`src/rtl/cdb_arbiter.sv`:
```
// Common data bus transmit arbiter: one holding register per functional unit,
// round-robin selection, and a registered single-beat broadcast to the reservation stations.
module cdb_arbiter #(
    parameter int DATA_W       = 32,
    parameter int TAG_W        = 4,
    parameter int ADD_TAG_BASE = 7,
    parameter int MUL_TAG_BASE = 10
) (
    input  logic              clk,
    input  logic              rst,
    input  logic              add1_valid,
    input  logic [DATA_W-1:0] add1_result,
    output logic              add1_ready,
    input  logic              add2_valid,
    input  logic [DATA_W-1:0] add2_result,
    output logic              add2_ready,
    input  logic              add3_valid,
    input  logic [DATA_W-1:0] add3_result,
    output logic              add3_ready,
    input  logic              mult1_valid,
    input  logic [DATA_W-1:0] mult1_result,
    output logic              mult1_ready,
    input  logic              mult2_valid,
    input  logic [DATA_W-1:0] mult2_result,
    output logic              mult2_ready,
    input  logic              ls_valid,
    input  logic [DATA_W-1:0] ls_value,
    input  logic [2:0]        ls_idx,
    output logic              ls_ready,
    output logic              cdb_valid,
    output logic [TAG_W-1:0]  cdb_tag,
    output logic [DATA_W-1:0] cdb_data,
    output logic [5:0]        pending,
    output logic              err_bad_idx
);
    localparam int N_SRC  = 6;
    localparam int LS_SRC = 5;

    logic [N_SRC-1:0]  valid_vec;
    logic [N_SRC-1:0]  ready_vec;
    logic [N_SRC-1:0]  xfer_vec;
    logic [N_SRC-1:0]  load_vec;
    logic [N_SRC-1:0]  grant_vec;
    logic [N_SRC-1:0]  held_reg;
    logic [N_SRC-1:0]  held_next;
    logic [DATA_W-1:0] in_data  [N_SRC];
    logic [TAG_W-1:0]  in_tag   [N_SRC];
    logic [DATA_W-1:0] data_reg [N_SRC];
    logic [TAG_W-1:0]  tag_reg  [N_SRC];
    logic [DATA_W-1:0] sel_data [N_SRC];
    logic [TAG_W-1:0]  sel_tag  [N_SRC];
    logic [2:0]        ptr_reg;
    logic [2:0]        ptr_next;
    logic [2:0]        grant_idx;
    logic              grant_any;
    logic [DATA_W-1:0] win_data;
    logic [TAG_W-1:0]  win_tag;
    logic              ls_idx_ok;
    logic              cdb_valid_reg;
    logic [TAG_W-1:0]  cdb_tag_reg;
    logic [DATA_W-1:0] cdb_data_reg;
    logic              err_bad_idx_reg;

    assign valid_vec = {ls_valid, mult2_valid, mult1_valid, add3_valid, add2_valid, add1_valid};
    assign in_data[0] = add1_result;
    assign in_data[1] = add2_result;
    assign in_data[2] = add3_result;
    assign in_data[3] = mult1_result;
    assign in_data[4] = mult2_result;
    assign in_data[5] = ls_value;

    // Index 0 and 7 name no load/store buffer: the value is swallowed, never broadcast.
    assign ls_idx_ok = (ls_idx != 3'd0) && (ls_idx != 3'd7);

    assign ready_vec = {N_SRC{~rst}} & (~held_reg | grant_vec);
    assign xfer_vec  = valid_vec & ready_vec;

    // Round-robin: first held source at or after ptr, wrapping 5 -> 0.
    always_comb begin
        logic [3:0] cand;
        grant_any = 1'b0;
        grant_idx = 3'd0;
        cand      = 4'd0;
        for (int k = 0; k < N_SRC; k++) begin
            cand = {1'b0, ptr_reg} + 4'(k);
            if (cand >= 4'(N_SRC))
                cand = cand - 4'(N_SRC);
            if (!grant_any && held_reg[cand[2:0]]) begin
                grant_any = 1'b1;
                grant_idx = cand[2:0];
            end
        end
    end

    always_comb begin
        grant_vec = '0;
        if (grant_any)
            grant_vec[grant_idx] = 1'b1;
        ptr_next = ptr_reg;
        if (grant_any)
            ptr_next = (grant_idx == 3'(N_SRC - 1)) ? 3'd0 : grant_idx + 3'd1;
    end

    genvar gi;
    generate
        for (gi = 0; gi < N_SRC; gi++) begin : g_src
            if (gi < 3) begin : g_add
                assign in_tag[gi]   = TAG_W'(ADD_TAG_BASE + gi);
                assign load_vec[gi] = xfer_vec[gi];
            end else if (gi < LS_SRC) begin : g_mul
                assign in_tag[gi]   = TAG_W'(MUL_TAG_BASE + gi - 3);
                assign load_vec[gi] = xfer_vec[gi];
            end else begin : g_ls
                assign in_tag[gi]   = TAG_W'(ls_idx);
                assign load_vec[gi] = xfer_vec[gi] && ls_idx_ok;
            end

            // A same-edge refill wins over the clear from being granted.
            assign held_next[gi] = load_vec[gi] || (held_reg[gi] && !grant_vec[gi]);
            assign sel_data[gi]  = grant_vec[gi] ? data_reg[gi] : '0;
            assign sel_tag[gi]   = grant_vec[gi] ? tag_reg[gi] : '0;

            always_ff @(posedge clk) begin
                if (rst) begin
                    held_reg[gi] <= 1'b0;
                    data_reg[gi] <= '0;
                    tag_reg[gi]  <= '0;
                end else begin
                    held_reg[gi] <= held_next[gi];
                    if (load_vec[gi]) begin
                        data_reg[gi] <= in_data[gi];
                        tag_reg[gi]  <= in_tag[gi];
                    end
                end
            end
        end
    endgenerate

    // Grant is one-hot, so OR-reducing the masked entries selects the winner.
    always_comb begin
        win_data = '0;
        win_tag  = '0;
        for (int k = 0; k < N_SRC; k++) begin
            win_data = win_data | sel_data[k];
            win_tag  = win_tag | sel_tag[k];
        end
    end

    always_ff @(posedge clk) begin
        if (rst) begin
            ptr_reg         <= 3'd0;
            cdb_valid_reg   <= 1'b0;
            cdb_tag_reg     <= '0;
            cdb_data_reg    <= '0;
            err_bad_idx_reg <= 1'b0;
        end else begin
            ptr_reg       <= ptr_next;
            cdb_valid_reg <= grant_any;
            if (grant_any) begin
                cdb_tag_reg  <= win_tag;
                cdb_data_reg <= win_data;
            end
            if (xfer_vec[LS_SRC] && !ls_idx_ok)
                err_bad_idx_reg <= 1'b1;
        end
    end

    assign add1_ready  = ready_vec[0];
    assign add2_ready  = ready_vec[1];
    assign add3_ready  = ready_vec[2];
    assign mult1_ready = ready_vec[3];
    assign mult2_ready = ready_vec[4];
    assign ls_ready    = ready_vec[5];
    assign cdb_valid   = cdb_valid_reg;
    assign cdb_tag     = cdb_tag_reg;
    assign cdb_data    = cdb_data_reg;
    assign pending     = held_reg;
    assign err_bad_idx = err_bad_idx_reg;

endmodule
```
`config.mk`:
```
export PLATFORM = ihp-sg13g2
export DESIGN_NAME = cdb_arbiter
export DESIGN_NICKNAME = d
export VERILOG_FILES = /design/src/rtl/cdb_arbiter.sv
export SDC_FILE = /design/constraint.sdc
export NUM_CORES = 1
export LEC_CHECK = 0
export BUFFER_PORTS_ARGS = -buffer_cell sg13g2_buf_2
export CORE_MARGIN = 20
export CORE_UTILIZATION = 35
export DETAILED_ROUTE_END_ITERATION = 10
export SYNTH_ARGS = -nofsm -noshare
export SYNTH_HDL_FRONTEND = slang
export SYNTH_SLANG_ARGS = --single-unit
```
`constraint.sdc`:
```
create_clock -name clk -period 2.05 [get_ports clk]
set_input_delay 0.1025 -clock clk [delete_from_list [all_inputs] [get_ports clk]]
set_output_delay 0.1025 -clock clk [all_outputs]
set_load 0.01 [all_outputs]
```
==> results of run 1 <==
## per-layer routing
metal   wire length (um)  GRT usage  share of wire
Metal5                 1          0       0.000015
Metal4              2330    0.00111          0.035
Metal2             36300      0.239           0.54
Metal3             28900      0.147           0.43
## through the flow
| stage | cell area, um^2 | util |
|---|---|---|
| 2_1_floorplan | 25100 | - |
| 6_report | 35700 | 0.547 |
| 3_5_place_dp | 28900 | 0.443 |
| 5_1_grt | 35700 | 0.547 |
| 3_3_place_gp | 28900 | 0.443 |
| 4_1_cts | 33900 | 0.519 |
## timing repair
| item | 4_1_cts | 5_1_grt |
|---|---|---|
| hold endpoints to repair | 175 | 12 |
| hold buffers | 175 | 12 |
| setup buffers | 32 | 55 |
| resized for setup | 47 | 172 |
| endpoints found under the setup margin | 240 | 246 |
| pin swaps | 33 | 79 |
## area by class of cell
cell class	instances	area, um^2
Clock inverter	1	5.44
Clock buffer	41	1660
Inverter	75	417
Multi-Input combinational cell	846	9660
Fill cell	3430	29500
Tie cell	247	1790
Timing Repair Buffer	782	10100
Sequential cell	247	12100
## power by group through the flow
stage	Clock, W	Sequential [W]	Combinational (W)
final	0.00404	0.00809	0.00915
after global routing	0.00424	0.00815	0.00982
after CTS	0.00407	0.00809	0.00778
after detailed placement	0	0.00814	0.00704
after global placement	0	0.00812	0.00697
after floorplan	0	0.00801	0.00397
## placed cells by master, fill, tap and decap left out, drive strengths merged
cell         instances
nor3                32
a21oi               85
or4                  2
nor2b              105
nand2              171
nor4                 3
o21ai               79
dfrbpq             247
mux4                 7
and4                 2
dlygate4sd3        187
or3                  3
or2                  1
mux2               112
xor2                 1
and2                 8
nand3b               2
nor2                27
tiehi              247
and3                 1
nand4                6
a22oi               37
inv                 76
nand2b              49
buf                636
a21o                29
nand3               12
a221oi              72
## critical path: stages, from the launching register on
cell and delay [ns]:
dfrbpq_2 0.22, buf_2 0.10, mux4_1 0.28, mux2_2 0.20, nor2_2 0.12, buf_1 0.10, nand2_1 0.10, o21ai_1 0.10
buf_2 0.14, buf_8 0.09, nor2_2 0.03, and2_2 0.11, buf_8 0.10, buf_8 0.08, a221oi_1 0.24, a221oi_1 0.14
## worst paths after layout
| check | from | endpoint | cells after the start |
|---|---|---|---|
| worst max register to register | ptr_reg[0]$_SDFFE_PP0P_ | cdb_data[19]$_SDFFE_PP0P_ | 15 |
| worst max-delay path | ptr_reg[0]$_SDFFE_PP0P_ | cdb_data[19]$_SDFFE_PP0P_ | 15 |
| worst min-delay path | add3_result[24] | data_reg[2][24]$_SDFFCE_PN0P_ | 2 |
| worst min register to register | data_reg[5][26]$_SDFFCE_PN0P_ | data_reg[5][26]$_SDFFCE_PN0P_ | 2 |
## cell families (layout without fill, tap and decap cells)
logic type | Yosys count | count (layout)
AO/OA/AOI/OAI | 302 | 302
XOR/XNOR | 1 | 1
buffers and inverters | 196 | 899
flip-flops | 247 | 247
multiplexers | 119 | 119
other | 1 | 247
AND/OR/NAND/NOR | 424 | 424
==> results.toml, run 1 <==
[power_and_ir_drop]
p_int_w = 0.0151
pwr-share-comb = 0.430
vdd_drop_max_uv = 30000
seq_power_share = 0.380
switching_share = 0.289
switchingPower_w = 0.00615
totalPowerFinal_w = 0.0213
p_leak_nw = 2170
powerDensity_nw_per_um2 = 595
clkPwrFrac = 0.190

[floorplanning]
dieArea_um2 = 88800
die_w_um = 298
ios = 253
coreArea_um2 = 65300
start_util = 0.357
rows = 67
die_h_um = 298
num_tap_cells = 0

[placement]
finalWeightedCongestion = 0.551
dpl.hpwl_mm = 52.2
portBuffers = 252
place_ws_ns = -0.277
dp_cells = 1938

[sta]
fin_crit_sh = 1.13
fin_ws_ns = -0.266
drv_slew = 0
rsz0062_at_grt = "yes"
drv_fanout = 0
worst_slew_pin_slew_ns = 0.342
hold_ws_ns = 0.0341
tns_ns = -34.51
finalClockSkew_ns = 0.0151
min_period_ns = 2.32
slew_headroom = 0.864
hold_viol = 0
max_freq_mhz = 432
setup_viol_count_final = 243

[outcome]
violations = "negative setup slack"
status = "finished, violations left"

[yosys]
avgSynthCellArea_um2 = 18.1
ys_ff_latch = 247
synth.most_common_cell = "dfrbpq_1"
synthCells = 1290
syn_area_um2 = 23300
yosysWarnings = 1
seq_area_frac_synth = 0.519
synth_top_cells_by_count = "dfrbpq_1, nand2_1, mux2_1"
synthTopCellsByArea = "dfrbpq_1, mux2_1, nand2_1"
synthMuxAreaShare = 0.0988
ys_types = 38
synth-compound-area-share = 0.142
synth_comb_area_leader = "simple AND/OR/NAND/NOR gates"
yosys.area.top_type = "dfrbpq_1"
synthXorXnorAreaFrac = 0.000623
synth_top_area_frac = 0.519
yosys.area_share.simple = 0.153
synth-main-ff-cell = "dfrbpq_1"

[routing]
routed_wl_mm = 67.5
drt-wirelength-per-cell_um = 30.2
vias_per_cell = 5.51
drtAntennaViolNets = 0
drtPass1Iterations = 5
drt-initial-drc-count = 688
vias = 12300
post-route-drc-count = 0

[critical_path]
reg2reg_slack_ns = -0.27
crit_required_ns = 2.20
arrival_ns = 2.47
endpoint_kind = "register"
crit_path_max_fanout = 5
critPathLaunchType = "register"
worstSetupPathType = "register to register"

[clock_network]
cts_made_buffers = 40
h-tree-depth = 3
cts_buffer_depth = 3
cts_tree = "done"
clk_pin_slew_ns = 0.03
cts-root-buf = "buf_8"
clock_latency_ns = 0.30
cts_sinks = 247

[final_layout]
fin_cells = 2239
antenna-diode-count = 0
largest_register_ffs = 192
area_growth_syn_to_layout_pct = 53.4
drive_above_1_share = 0.253
nets = 2442

[global_route]
track_usage = 0.0943
grt_overflow = 0
grt_pass1_vias = 12600
grt_start_max_net_pins = 9
antenna_found_initial = 0
grt_pass1_wl_mm = 95.6

[run]
max_cap_violations = 0

[worst_hold_path]
hold_class = "primary input to register"
No activity file was read; power rests on OpenSTA's default activity.
==> run 2: changes to the inputs <==
--- a/config.mk
+++ b/config.mk
@@ -9,6 +9,7 @@
 export CORE_MARGIN = 20
 export CORE_UTILIZATION = 35
 export DETAILED_ROUTE_END_ITERATION = 10
+export RECOVER_POWER = 50
 export SYNTH_ARGS = -nofsm -noshare
 export SYNTH_HDL_FRONTEND = slang
 export SYNTH_SLANG_ARGS = --single-unit
==> results.toml, run 2 (synthesis results as in run 1) <==
[outcome]
status = "finished, violations left"
violations = "negative setup slack"

[sta]
hold_viol = 0
hold_ws_ns = 0.0313
finalClockSkew_ns = 0.0127
max_freq_mhz = 432
slew_headroom = 0.865
drv_fanout = 0
setup_viol_count_final = 242
worst_slew_pin_slew_ns = 0.338
drv_slew = 0
fin_ws_ns = -0.265
tns_ns = -31.29
rsz0062_at_grt = "yes"
fin_crit_sh = 1.13
min_period_ns = 2.32

[power_and_ir_drop]
switchingPower_w = 0.00612
p_leak_nw = 2170
vdd_drop_max_uv = 30000
powerDensity_nw_per_um2 = 595
seq_power_share = 0.381
totalPowerFinal_w = 0.0212
switching_share = 0.288
clkPwrFrac = 0.190
p_int_w = 0.0151
pwr-share-comb = 0.428

[placement]
dpl.hpwl_mm = 52.2
placed_cell_area_um2 = 28900
dp_cells = 1938
finalWeightedCongestion = 0.551
portBuffers = 252

[global_route]
grt_overflow = 0
grt_start_max_net_pins = 9
antenna_found_initial = 0
grt_pass1_wl_mm = 95.6
grt_pass1_vias = 12600
track_usage = 0.0943

[floorplanning]
dieArea_um2 = 88800
ios = 253
die_h_um = 298
die_w_um = 298
rows = 67
start_util = 0.357
coreArea_um2 = 65300
num_tap_cells = 0

[critical_path]
endpoint_kind = "register"
crit_path_max_fanout = 5
crit_required_ns = 2.20
worstReg2RegStart = "ptr_reg[0]$_SDFFE_PP0P_"
worstSetupPathType = "register to register"
critPathLaunchType = "register"
r2r-end = "cdb_data[19]$_SDFFE_PP0P_"
reg2reg_depth = 15
reg2reg_slack_ns = -0.27
arrival_ns = 2.47

[routing]
drtAntennaViolNets = 0
vias = 12300
routed_wl_mm = 67.4
vias_per_cell = 5.49
drt-wirelength-per-cell_um = 30.1
drt-initial-drc-count = 680
post-route-drc-count = 0
drtPass1Iterations = 5

[clock_network]
cts_tree = "done"
cts_sinks = 247
h-tree-depth = 3
clock_latency_ns = 0.30
clk_pin_slew_ns = 0.03
cts_buffer_depth = 3
cts-root-buf = "buf_8"
cts_made_buffers = 40

[final_layout]
final_cell_mix = "buf_2, tiehi, dfrbpq_1"
fin_area_um2 = 35700
nets = 2442
drive_above_1_share = 0.242
fin_cells = 2239
antenna-diode-count = 0
fillers = 3443
largest_register_ffs = 192
area_growth_syn_to_layout_pct = 53.2
final_common_cell = "buf_2"

[worst_hold_path]
hold_class = "primary input to register"
worstHoldEndpoint = "data_reg[0][25]$_SDFFCE_PN0P_"
hold_path.startpoint = "add1_result[25]"
holdPathStages = 2

[run]
max_cap_violations = 0
[run 2: cell types whose count changed in the layout (fill, tap and decap cells not counted)]
| cell | before | now |
|---|---|---|
| buf_1 | 184 | 209 |
| buf_2 | 306 | 281 |
[run 2: repair_timing]
item                                   CTS  global route
gates resized for setup                 47           172
pin swaps                               33            79
setup buffers                           32            55
endpoints found under the hold margin  175            12
hold buffers                           175            12
setup endpoints to repair              240           246
[run 2: power groups by stage]
stage | clock network, W | logic [W] | registers (W)
after floorplan | 0 | 0.00397 | 0.00801
final | 0.00404 | 0.00909 | 0.00809
after global routing | 0.00424 | 0.00980 | 0.00815
after CTS | 0.00407 | 0.00778 | 0.00809
after detailed placement | 0 | 0.00704 | 0.00814
after global placement | 0 | 0.00697 | 0.00812
[run 2: worst max path at each step]
stage,start,endpoint,slack [ns]
3_5_place_dp,ptr_reg[0]$_SDFFE_PP0P_,cdb_data[5]$_SDFFE_PP0P_,-0.28
4_1_cts,ptr_reg[0]$_SDFFE_PP0P_,add1_ready,-0.14
3_3_place_gp,ptr_reg[0]$_SDFFE_PP0P_,cdb_data[24]$_SDFFE_PP0P_,-0.16
5_1_grt,ptr_reg[0]$_SDFFE_PP0P_,data_reg[5][24]$_SDFFCE_PN0P_,-0.39
6_report,ptr_reg[0]$_SDFFE_PP0P_,cdb_data[19]$_SDFFE_PP0P_,-0.27
2_1_floorplan,ptr_reg[0]$_SDFFE_PP0P_,data_reg[3][10]$_SDFFCE_PN0P_,0.15
[run 2: critical path, stage by stage (launching register included)]
cell and delay, ns:
dfrbpq_2 0.22, buf_2 0.10, mux4_1 0.28, mux2_2 0.20
nor2_2 0.11, buf_1 0.10, nand2_1 0.10, o21ai_1 0.10
buf_2 0.14, buf_8 0.09, nor2_2 0.03, and2_2 0.11
buf_8 0.10, buf_8 0.08, a221oi_1 0.25, a221oi_1 0.14
[run 2: final cells by class]
| type | count | area [um^2] | share of cell area |
|---|---|---|---|
| inverters | 75 | 417 | 0.0117 |
| flip-flops and latches | 247 | 12100 | 0.339 |
| tie cells | 247 | 1790 | 0.0502 |
| multi-input cells | 846 | 9660 | 0.271 |
| clock buffers | 41 | 1660 | 0.0466 |
| clock inverters | 1 | 5.44 | 0.000153 |
| repair buffers | 782 | 10000 | 0.281 |
[run 2: metal layers]
layer / GRT usage / up-vias / wire length, um
Metal1: - / 6331 / -
Metal4: 0.00111 / 2 / 2390
Metal3: 0.147 / 327 / 28800
Metal2: 0.239 / 5631 / 36200
Metal5: 0 / - / 15
[run 2: stage by stage]
stage          setup slack [ns]   util
2_1_floorplan             0.155      -
3_3_place_gp             -0.162  0.443
3_5_place_dp             -0.277  0.443
4_1_cts                  -0.136  0.519
5_1_grt                  -0.386  0.547
6_report                 -0.265  0.547
==> run 3: changes to the inputs <==
--- a/config.mk
+++ b/config.mk
@@ -7,8 +7,9 @@
 export LEC_CHECK = 0
 export BUFFER_PORTS_ARGS = -buffer_cell sg13g2_buf_2
 export CORE_MARGIN = 20
-export CORE_UTILIZATION = 35
+export CORE_UTILIZATION = 57
 export DETAILED_ROUTE_END_ITERATION = 10
+export PLACE_DENSITY = 0.83
 export RECOVER_POWER = 50
 export SYNTH_ARGS = -nofsm -noshare
 export SYNTH_HDL_FRONTEND = slang
==> results.toml, run 3 (synthesis results as in run 1) <==
[outcome]
status = "finished, violations left"
violations = "negative setup slack"

[sta]
finalClockSkew_ns = 0.00954
drv_slew = 0
rsz0062_at_grt = "yes"
min_period_ns = 2.56
fin_crit_sh = 1.25
hold_ws_ns = 0.00868
max_freq_mhz = 391
fin_ws_ns = -0.507
worst_slew_pin_slew_ns = 0.393
slew_headroom = 0.843
tns_ns = -68.58
hold_viol = 0
drv_fanout = 0
setup_viol_count_final = 249

[routing]
vias = 16100
drt-initial-drc-count = 2274
routedLengthmetal2_mm = 43.1
drtPass1Iterations = 5
dr_wl_metal4_mm = 17.8
vias_per_cell = 7.18
post-route-drc-count = 0
wl_metal3_mm = 34.2
drt-wirelength-per-cell_um = 42.8
routed_wl_mm = 95.8
drtAntennaViolNets = 0

[critical_path]
r2r-end = "cdb_data[19]$_SDFFE_PP0P_"
reg2reg_slack_ns = -0.51
worstSetupPathType = "register to register"
arrival_ns = 2.65
reg2reg_depth = 15
worstReg2RegStart = "ptr_reg[1]$_SDFFE_PP0P_"
critPathLaunchType = "register"
crit_required_ns = 2.15
crit_path_max_fanout = 8
endpoint_kind = "register"

[final_layout]
multi_input_area_um2 = 9990
fillers = 721
regArea_um2 = 12100
final_common_cell = "buf_2"
final_cell_mix = "buf_2, tiehi, dfrbpq_1"
nets = 2440
area_growth_syn_to_layout_pct = 57.9
largest_register_ffs = 192
drive_above_1_share = 0.284
antenna-diode-count = 0

[global_route]
grt_overflow = 0
track_usage = 0.168
grt_pass1_vias = 13500
grt_pass1_wl_mm = 110
antenna_found_initial = 0
grt_start_max_net_pins = 9

[power_and_ir_drop]
powerDensity_nw_per_um2 = 631
vdd_drop_max_uv = 15300
p_leak_nw = 661
totalPowerFinal_w = 0.0232

[clock_network]
cts_buffer_depth = 3
cts_made_buffers = 40
cts_sinks = 247
clock_latency_ns = 0.30
cts_tree = "done"
cts-root-buf = "buf_8"
clk_pin_slew_ns = 0.03
h-tree-depth = 3

[placement]
portBuffers = 252
dpl.hpwl_mm = 47.6
place_ws_ns = -0.199
finalWeightedCongestion = 0.570

[worst_hold_path]
hold_class = "primary input to register"
hold_path.startpoint = "mult1_result[26]"
holdPathStages = 2
worstHoldEndpoint = "data_reg[3][26]$_SDFFCE_PN0P_"

[floorplanning]
dieArea_um2 = 58700
die_h_um = 242
num_tap_cells = 0
ios = 253
start_util = 0.588
coreArea_um2 = 39600
die_w_um = 242
rows = 52

[run]
max_cap_violations = 0
==> run 3: cell count changes in the layout (fill, tap and decap cells not counted), sizes merged <==
cell and change:
dlygate4sd3 -14, buf +12
==> run 3: layout make-up <==
cell class	count	share of cell area
Clock inverter	1	0.000148
Multi-Input combinational cell	846	0.272
Sequential cell	247	0.329
Tie cell	247	0.0487
Inverter	75	0.0111
Timing Repair Buffer	780	0.294
Clock buffer	41	0.0452
==> run 3: how the worst max path moves through the flow <==
stage                     depth (start not counted)  slack (ns)                             to                     from
after floorplan                                  15        0.15  data_reg[3][10]$_SDFFCE_PN0P_  ptr_reg[0]$_SDFFE_PP0P_
after global placement                           13       -0.13  data_reg[3][29]$_SDFFCE_PN0P_  ptr_reg[0]$_SDFFE_PP0P_
after detailed placement                         15       -0.20       cdb_data[4]$_SDFFE_PP0P_  ptr_reg[0]$_SDFFE_PP0P_
after CTS                                        12       -0.11                     add1_ready  ptr_reg[0]$_SDFFE_PP0P_
after global routing                             15       -0.55      cdb_data[19]$_SDFFE_PP0P_  ptr_reg[0]$_SDFFE_PP0P_
final                                            15       -0.51      cdb_data[19]$_SDFFE_PP0P_  ptr_reg[1]$_SDFFE_PP0P_
==> run 3: worst max-delay path, stage by stage (launching register included) <==
cell and delay, ns:
dfrbpq_2 0.23, buf_1 0.10, and2_2 0.10, a22oi_1 0.15, a21oi_1 0.12, a221oi_1 0.23
buf_1 0.14, and4_1 0.20, nand3_1 0.15, buf_4 0.14, buf_8 0.10, buf_16 0.08
buf_8 0.07, o21ai_1 0.16, nand2_2 0.09, a221oi_1 0.27
==> run 3: stage by stage <==
stage	util	std cells	cell area [um^2]
after detailed placement	0.732	1947	29000
after global placement	0.732	1947	29000
after CTS	0.874	2187	34600
after global routing	0.928	2237	36800
after floorplan	-	1536	25100
final	0.928	2237	36800
==> run 3: what timing repair did <==
item                                   CTS  global route
setup endpoints to repair              237           247
hold buffers                           157            16
resized for setup                      145           231
setup buffers                           43            45
endpoints found under the hold margin  157            16
pin swaps                               63           100
==> run 3: per-layer routing <==
layer | GRT usage | share of wire | vias up
Metal5 | 0 | 0.0075 | -
Metal4 | 0.0281 | 0.19 | 86
Metal3 | 0.226 | 0.36 | 1958
Metal2 | 0.445 | 0.45 | 7701
Metal1 | - | - | 6320
==> run 3: report_power, final <==
part | switching (W) | total [W] | internal, W
combinational | 0.00563 | 0.0108 | 0.00521
clock | 0.00160 | 0.00419 | 0.00259
sequential | 0.000435 | 0.00819 | 0.00775
total | 0.00766 | 0.0232 | 0.0156
